==> config.mk <==
export PLATFORM = ihp-sg13g2
export DESIGN_NAME = seven_seg_scan
export DESIGN_NICKNAME = d
export VERILOG_FILES = /design/src/rtl/seven_seg_scan_pkg.sv /design/src/rtl/seven_seg_scan_hex_to_seg7.sv /design/src/rtl/seven_seg_scan.sv
export SDC_FILE = /design/constraint.sdc
export NUM_CORES = 1
export LEC_CHECK = 0
export ABC_AREA = 1
export BUFFER_PORTS_ARGS = -buffer_cell sg13g2_buf_2
export CORE_MARGIN = 24
export CORE_UTILIZATION = 45
export CTS_BUF_LIST = sg13g2_buf_16
export DETAILED_ROUTE_END_ITERATION = 8
export MAX_ROUTING_LAYER = Metal4
export PLACE_DENSITY = 0.66
export SYNTH_ARGS = -nofsm -noshare
export SYNTH_HDL_FRONTEND = slang
export SYNTH_SLANG_ARGS = --single-unit
==> constraint.sdc <==
create_clock -name clk -period 1.49 [get_ports clk]
set_clock_uncertainty 0.15 [all_clocks]
set_input_delay 0.0745 -clock clk [delete_from_list [all_inputs] [get_ports clk]]
set_output_delay 0.0745 -clock clk [all_outputs]
set_load 0.03 [all_outputs]
==> src/rtl/seven_seg_scan_pkg.sv <==
// Shared constants for the multiplexed 4-digit hex display: blank patterns,
// digit count, the active-low segment table and the prescaler width helper.
package seven_seg_scan_pkg;

   localparam int NUM_DIGITS = 4;

   // All segments off (active-low) and all anodes off (active-low)
   localparam logic [6:0] SEG_BLANK = 7'h7F;
   localparam logic [3:0] AN_OFF    = 4'hF;

   // Active-low segment patterns, bit order {g,f,e,d,c,b,a}
   localparam logic [6:0] SEG_HEX_0 = 7'b1000000;
   localparam logic [6:0] SEG_HEX_1 = 7'b1111001;
   localparam logic [6:0] SEG_HEX_2 = 7'b0100100;
   localparam logic [6:0] SEG_HEX_3 = 7'b0110000;
   localparam logic [6:0] SEG_HEX_4 = 7'b0011001;
   localparam logic [6:0] SEG_HEX_5 = 7'b0010010;
   localparam logic [6:0] SEG_HEX_6 = 7'b0000010;
   localparam logic [6:0] SEG_HEX_7 = 7'b1111000;
   localparam logic [6:0] SEG_HEX_8 = 7'b0000000;
   localparam logic [6:0] SEG_HEX_9 = 7'b0010000;
   localparam logic [6:0] SEG_HEX_A = 7'b0001000;
   localparam logic [6:0] SEG_HEX_B = 7'b0000011;
   localparam logic [6:0] SEG_HEX_C = 7'b1000110;
   localparam logic [6:0] SEG_HEX_D = 7'b0100001;
   localparam logic [6:0] SEG_HEX_E = 7'b0000110;
   localparam logic [6:0] SEG_HEX_F = 7'b0001110;

   // Prescaler width: max(1, clog2(div)), so a divide-by-1 still has a bit
   function automatic int presc_width(input int div);
      return (div <= 2) ? 1 : $clog2(div);
   endfunction

endpackage

==> src/rtl/seven_seg_scan_hex_to_seg7.sv <==
// Combinational nibble to active-low 7-segment decoder.
module hex_to_seg7
   import seven_seg_scan_pkg::*;
(
   input  logic [3:0] nibble,
   output logic [6:0] seg_n
);

   // Map the nibble onto its hex glyph
   always_comb begin
      // NOTE: default assignment first so no path through the block leaves seg_n unassigned (no latch).
      seg_n = SEG_BLANK;
      unique case (nibble)
         4'h0: seg_n = SEG_HEX_0;
         4'h1: seg_n = SEG_HEX_1;
         4'h2: seg_n = SEG_HEX_2;
         4'h3: seg_n = SEG_HEX_3;
         4'h4: seg_n = SEG_HEX_4;
         4'h5: seg_n = SEG_HEX_5;
         4'h6: seg_n = SEG_HEX_6;
         4'h7: seg_n = SEG_HEX_7;
         4'h8: seg_n = SEG_HEX_8;
         4'h9: seg_n = SEG_HEX_9;
         4'hA: seg_n = SEG_HEX_A;
         4'hB: seg_n = SEG_HEX_B;
         4'hC: seg_n = SEG_HEX_C;
         4'hD: seg_n = SEG_HEX_D;
         4'hE: seg_n = SEG_HEX_E;
         4'hF: seg_n = SEG_HEX_F;
      endcase
   end

endmodule

==> src/rtl/seven_seg_scan.sv <==
// Time-multiplexed 4-digit hex display driver for a common-anode 7-segment
// module. The value is copied into a shadow register only at frame wrap, so a
// frame never mixes digits of two different values.
module seven_seg_scan
   import seven_seg_scan_pkg::*;
#(
   parameter int DATA_WIDTH  = 16,
   parameter int REFRESH_DIV = 50000
) (
   input  logic                  clk,
   input  logic                  reset,
   input  logic [DATA_WIDTH-1:0] value,
   input  logic                  enable,
   input  logic                  blank_leading,
   input  logic [3:0]            dp_mask,
   output logic [6:0]            seg,
   output logic                  dp,
   output logic [3:0]            an
);

   localparam int                 PRESC_W   = presc_width(REFRESH_DIV);
   localparam logic [PRESC_W-1:0] PRESC_MAX = PRESC_W'(REFRESH_DIV - 1);

   logic [PRESC_W-1:0]    presc_q, presc_d;
   logic [1:0]            digit_idx_q, digit_idx_d;
   logic [DATA_WIDTH-1:0] shadow_q, shadow_d;
   logic [6:0]            seg_q, seg_d;
   logic                  dp_q, dp_d;
   logic [3:0]            an_q, an_d;

   logic                  tick;
   logic [3:0]            nibble;
   logic [6:0]            seg_dec;
   logic [NUM_DIGITS-1:0] nib_zero;
   logic [NUM_DIGITS-1:0] blank;
   logic                  lit;

   // Single decoder, fed with the nibble of the digit currently being scanned
   assign nibble = shadow_q[{digit_idx_q, 2'b00} +: 4];

   hex_to_seg7 u_hex_to_seg7 (
      .nibble (nibble),
      .seg_n  (seg_dec)
   );

   // Prescaler, scan counter and frame-synchronous shadow capture
   always_comb begin
      tick        = (presc_q == PRESC_MAX);
      presc_d     = tick ? '0 : presc_q + 1'b1;
      digit_idx_d = tick ? digit_idx_q + 2'd1 : digit_idx_q;
      shadow_d    = (tick && (digit_idx_q == 2'd3)) ? value : shadow_q;
   end

   // Leading-zero blanking and output pattern selection
   always_comb begin
      for (int i = 0; i < NUM_DIGITS; i++) begin
         nib_zero[i] = (shadow_q[4*i +: 4] == 4'h0);
      end
      // Digit 0 always shows, so a zero value still displays "0"
      blank = {blank_leading & nib_zero[3],
               blank_leading & (&nib_zero[3:2]),
               blank_leading & (&nib_zero[3:1]),
               1'b0};
      lit   = enable && !blank[digit_idx_q];
      an_d  = lit ? ~(4'b0001 << digit_idx_q) : AN_OFF;
      seg_d = lit ? seg_dec : SEG_BLANK;
      dp_d  = lit ? ~dp_mask[digit_idx_q] : 1'b1;
   end

   // State and registered outputs; reset darkens the display immediately
   always_ff @(posedge clk or posedge reset) begin
      if (reset) begin
         presc_q     <= '0;
         digit_idx_q <= '0;
         shadow_q    <= '0;
         seg_q       <= SEG_BLANK;
         dp_q        <= 1'b1;
         an_q        <= AN_OFF;
      end else begin
         // NOTE: non-blocking assignments so every flop samples pre-edge values.
         presc_q     <= presc_d;
         digit_idx_q <= digit_idx_d;
         shadow_q    <= shadow_d;
         seg_q       <= seg_d;
         dp_q        <= dp_d;
         an_q        <= an_d;
      end
   end

   assign seg = seg_q;
   assign dp  = dp_q;
   assign an  = an_q;

endmodule

==> metrics, run 1 <==
share of cells above drive strength 1 0.215; WP data arrival 1.39 ns; outcome complete, but fails checks; num tapcells 0; Synth Instances 218; Setup crit start kind flip-flop; Peak supply drop 3.70 mV; Final period util 1.00; vias 1721; CTS Buf Count 9; critical-path cell list nand2_2, nor3_2, nand4_1, nor3_2, nand4_1, nor3_2, nand2_2, nand2b_2, nor2b_2; Place WS -0.0163 ns; std cell rows 23; Area growth syn-to-layout 36.5%; CTS sink cnt 46; most frequent CP cell nor3_2; CP endpoint presc_q[15]; WL Metal2 about 3500 µm; Total GRT Usage 0.0647; fin area 5250 µm²; Static Leak 212 nW; Post-synth top flop dfrbpq_1; Post-Route WL about 6500 µm; CP Class flip-flop to flip-flop; Final setup viols 1; Clock Tree Buf Depth 2; Seq/Total Area, Yosys 0.586; commonest non-fill, non-tap cell in the layout buf_1; final cell count without fillers 326; Clock Latency Late Sink 0.16 ns; CP endpoint kind flip-flop; Hold/Removal Path Class input pin to flip-flop; Data required, critical path 1.38 ns; CP startpoint presc_q[1]; highest-delay cell along the critical path nand4_1; Vias/cell 5.28; Net Count, Synth 242; RSZ-0062 raised after global routing yes; Placed Area ~4300 µm²; number of fill cells 396; max-fanout violation count 0; Reg clk slew, reported paths 0.02 ns; Highest Clock Rate 0.669 GHz; Slew @ Worst Pin about 0.25 ns; grt ovf 0; H-tree Lvls 3; antenna viol nets, final 0; max cap viols 0; slew margin rel. 0.900; failing checks setup timing; # IOs 36; vias in the first global route 1719; DRC Markers 0; average wire per standard cell 20.0 µm; YS warnings 1; fin crit period 1.49 ns; R2R depth 9; initial antenna violation count 0; reg-to-reg slack, setup -0.005 ns; final worst setup slack -0.00497 ns; DIE HEIGHT 140 µm; first-pass GRT wire length 10100 µm; clock root cell buf_16; ANT cells 0; core area around 8000 µm²; DIE AREA approximately 20000 µm²; Syn Area/Cell 17.6 µm²; Final Max Slew Viols 0; total placed cells including tap cells 271; largest net degree at the start of global routing 9; crit path max fanout 4; FF-to-FF Start presc_q[1]; 1st-pass router iterations 4; post-DP HPWL 4790 µm; final hold viol count 0; largest stage delay on the critical path 0.19 ns; pwr dens 585 nW/µm²; reg2reg end presc_q[15]; initial core utilization 0.480; Metal3 routed WL 2950 µm; WL Metal4 between 50 and 60 µm; most frequent cells in the layout buf_1 (44), dfrbpq_1 (41), inv_1 (40); CTS tree built; Die W 140 µm; Buffers on Ports 35; Final Net Count 350; Mapped Area around 3800 µm²; routability cong. 0.602; number of synthesized register bits 46; Cell variety after synth 23; DRT iter0 DRCs 68
==> routing by layer <==
layer / track usage / part of all wire / up-vias
Metal1: - / - / 959
Metal2: 0.112 / 0.54 / 742
Metal3: 0.0781 / 0.45 / 20
Metal4: 0 / 0.0083 / 0
Metal5: - / 0 / -
==> sequential cells by signal (all words and copies together) (netlist names) <==
| register | flops |
|---|---|
| an | 4 |
| digit_idx_q | 2 |
| dp | 1 |
| presc_q | 16 |
| seg | 7 |
| shadow_q | 16 |
==> cells in the mapped netlist, types with 2 or more instances <==
cell,count,area share
nor2b_1,7,0.017
nor3_1,15,0.035
mux2_1,16,0.076
nor3_2,3,0.013
buf_2,2,0.0047
and2_1,2,0.0047
xnor2_1,5,0.019
nand4_1,3,0.0085
o21ai_1,5,0.012
a21oi_1,9,0.021
nand2_2,2,0.0057
a221oi_1,2,0.0076
and3_1,2,0.0066
xor2_1,2,0.0076
nand3_1,4,0.0094
nand2_1,17,0.032
inv_1,41,0.058
a22oi_1,6,0.017
dfrbpq_1,46,0.59
nor2_1,26,0.049
==> power breakdown <==
| group | switching, mW | internal (mW) |
|---|---|---|
| combinational | 0.0710 | 0.0756 |
| sequential | 0.0118 | 1.69 |
| clock | 0.343 | 0.880 |
| total | 0.426 | 2.64 |
==> cell type report <==
| type | count | area [µm²] | share of cell area |
|---|---|---|---|
| Clock buffer | 9 | 408 | 0.0778 |
| Timing Repair Buffer | 99 | 953 | 0.182 |
| Inverter | 41 | 229 | 0.0436 |
| Multi-Input combinational cell | 129 | 1380 | 0.264 |
| Clock inverter | 2 | 10.9 | 0.00207 |
| Sequential cell | 46 | 2260 | 0.431 |
==> worst max-delay path: cells and delay by family (launching register included) <==
kind	cells	cell delay, ns
flops	1	0.18
simple gates	9	1.05
==> timing repair <==
action	4_1_cts	5_1_grt
hold buffers	17	0
setup buffers	0	27
resized for setup	1	17
pin swaps	0	11
setup endpoints to repair	1	29
endpoints found under the hold margin	17	0
==> metrics by stage <==
| stage | setup TNS [ns] | power, mW | utilization | hold slack, ns |
|---|---|---|---|---|
| 2_1_floorplan | -0.0361 | 1.77 | - | 0.0558 |
| 3_3_place_gp | 0 | 1.83 | 0.535 | 0.117 |
| 3_5_place_dp | -0.0163 | 1.83 | 0.535 | 0.118 |
| 4_1_cts | 0 | 3.09 | 0.623 | 0.000756 |
| 5_1_grt | -0.554 | 3.15 | 0.655 | 0.0188 |
| 6_report | -0.00497 | 3.07 | 0.655 | 0.0158 |
==> how the worst min path moves through the flow <==
stage | from | to | cells past startpoint
2_1_floorplan | value[10] | shadow_q[10] | 1
3_3_place_gp | value[11] | shadow_q[11] | 2
3_5_place_dp | value[3] | shadow_q[3] | 2
4_1_cts | dp_mask[3] | dp | 3
5_1_grt | enable | seg[6] | 4
6_report | dp_mask[3] | dp | 3
==> cells by family after synthesis <==
group	share of synthesized area
and+or+nand+nor	0.188
DFF	0.586
buffers and inverters	0.0628
AOI/OAI and AO/OA	0.0609
muxes	0.0755
xor gates and xnor gates	0.0264
Power figures use the tool's default switching activity.
==> run 2, diff against run 1 <==
CORE_UTILIZATION = 50   (was 45)
PLACE_DENSITY = 0.77   (was 0.66)
==> run 2 against run 1 <==
The run now ends clean. Clock-buffer cell count unchanged. Sequential power about the same. Register-to-register slack improved by 0.08 ns. First-iteration DRC count rose by 19%. Worst hold slack better by 0.0052 ns. Critical path depth is the same. Core utilization up 4.3 points. Via count down 0.87%. Cell count shrank 6.7%. Critical path type unchanged. Critical endpoint unchanged. Highest routed layer unchanged.
==> metrics, run 2 (synthesized netlist as in run 1, its figures left out) <==
outcome finished clean; # IOs 36; core area approximately 7300 µm²; Die W 136 µm; hold wc startpoint dp_mask[3]; std cell rows 22; reg-to-reg slack, setup 0.08 ns; share of cells above drive strength 1 0.214; vias in the first global route 1713; Hold/Removal Path Class input pin to flip-flop; Seq. cell area 2260 µm²; largest stage delay on the critical path 0.19 ns; CP endpoint kind flip-flop; pwr dens 608 nW/µm²; CTS sink cnt 46; CTS tree built; Final Net Count 328; FF-to-FF Start presc_q[1]; Setup crit start kind flip-flop; final cell count without fillers 304; WP data arrival 1.30 ns; ANT cells 0; Clock Tree Buf Depth 2; H-tree Lvls 3; grt ovf 0; initial core utilization 0.529; CTS Buf Count 9; Buffers on Ports 35; Area growth syn-to-layout 31.9%; R2R depth 9; DIE HEIGHT 136 µm; Final period util 0.949; DIE AREA 18400 µm²; Static Leak approximately 180 nW; routability cong. 0.576; Highest Clock Rate a little over 0.7 GHz; vias 1706; Slew @ Worst Pin 0.268 ns; highest-delay cell along the critical path dfrbpq_1; clock root cell buf_16; number of fill cells 321; fin crit period 1.41 ns; Final setup viols 0; post-DP HPWL 4720 µm; Post-Route WL 6820 µm; max cap viols 0; critical-path cell list nand2_2, nor3_2, nand4_1, nor3_2, nand4_1, nor3_2, nand2_2, nand2b_2, nor2b_2; CP Class flip-flop to flip-flop; CP endpoint presc_q[15]; Clock Latency Late Sink 0.16 ns; num tapcells 0; crit path max fanout 3; slew margin rel. 0.893; Total GRT Usage 0.0730; multi-input logic area 1360 µm²; total placed cells including tap cells 273; average wire per standard cell 22.4 µm; Reg clk slew, reported paths 0.02 ns; initial antenna violation count 0; DRT iter0 DRCs 81; antenna viol nets, final 0; final hold viol count 0; reg2reg end presc_q[15]; first-pass GRT wire length 10500 µm; RSZ-0062 raised after global routing yes; Peak supply drop roughly 3.9 mV; most frequent CP cell nor3_2; post-route setup TNS 0 ns; largest net degree at the start of global routing 9; Final Max Slew Viols 0; 1st-pass router iterations 4; Data required, critical path 1.38 ns; max-fanout violation count 0; DRC Markers 0; CP startpoint presc_q[1]; Vias/cell 5.61; most frequent cells in the layout inv_1 (42), dfrbpq_1 (42), buf_2 (36)
-- run 2: cell types whose count changed in the layout (fill, tap and decap cells not counted), sizes merged --
cell  before  now
buf       91   69
-- run 2: through the flow --
stage	worst slack, ns	power (mW)	hold WS, ns	cell area [µm²]	utilization
global placement	0.0857	1.82	0.116	4320	0.594
floorplan	-0.0361	1.77	0.0558	3840	-
finish	0.0760	3.08	0.0210	5070	0.698
detailed placement	0.0187	1.83	0.118	4320	0.594
CTS	0.00993	3.10	0.00280	5020	0.691
global route	-0.0368	3.15	0.0222	5070	0.698
-- run 2: repair_timing --
item / CTS / global route
setup buffers: 1 / 3
setup endpoints to repair: 1 / 25
endpoints found under the hold margin: 17 / 0
resized for setup: 0 / 10
pin swaps: 1 / 3
cloned: 0 / 0
hold buffers: 17 / 0
-- run 2: critical path: cells and delay by family, from the launching register on --
family	cells	cell delay, ns
and+or+nand+nor	9	0.96
DFF	1	0.19
-- run 2: cell type report --
type,count,area share
Inverter,41,0.0444
Clock buffer,9,0.0806
Sequential cell,46,0.446
Clock inverter,2,0.00215
Timing Repair Buffer,77,0.158
Multi-Input combinational cell,129,0.269
-- run 2: per-layer routing --
| layer | vias up | wire, µm | global-route usage |
|---|---|---|---|
| Metal1 | 915 | - | - |
| Metal4 | 0 | 339 | 0.00102 |
| Metal5 | - | 0 | - |
| Metal3 | 56 | 2840 | 0.0783 |
| Metal2 | 735 | 3640 | 0.138 |
-- run 2: how the worst min path moves through the flow --
stage | cells after the start | slack [ns] | to
global placement | 2 | 0.12 | shadow_q[9]
CTS | 3 | 0.003 | dp
finish | 3 | 0.02 | dp
global route | 3 | 0.02 | dp
detailed placement | 2 | 0.12 | shadow_q[3]
floorplan | 1 | 0.06 | shadow_q[10]
-- run 2: power breakdown --
part / internal (mW) / switching, mW
Combinational: 0.0750 / 0.0732
Clock: 0.880 / 0.354
Sequential: 1.69 / 0.0122
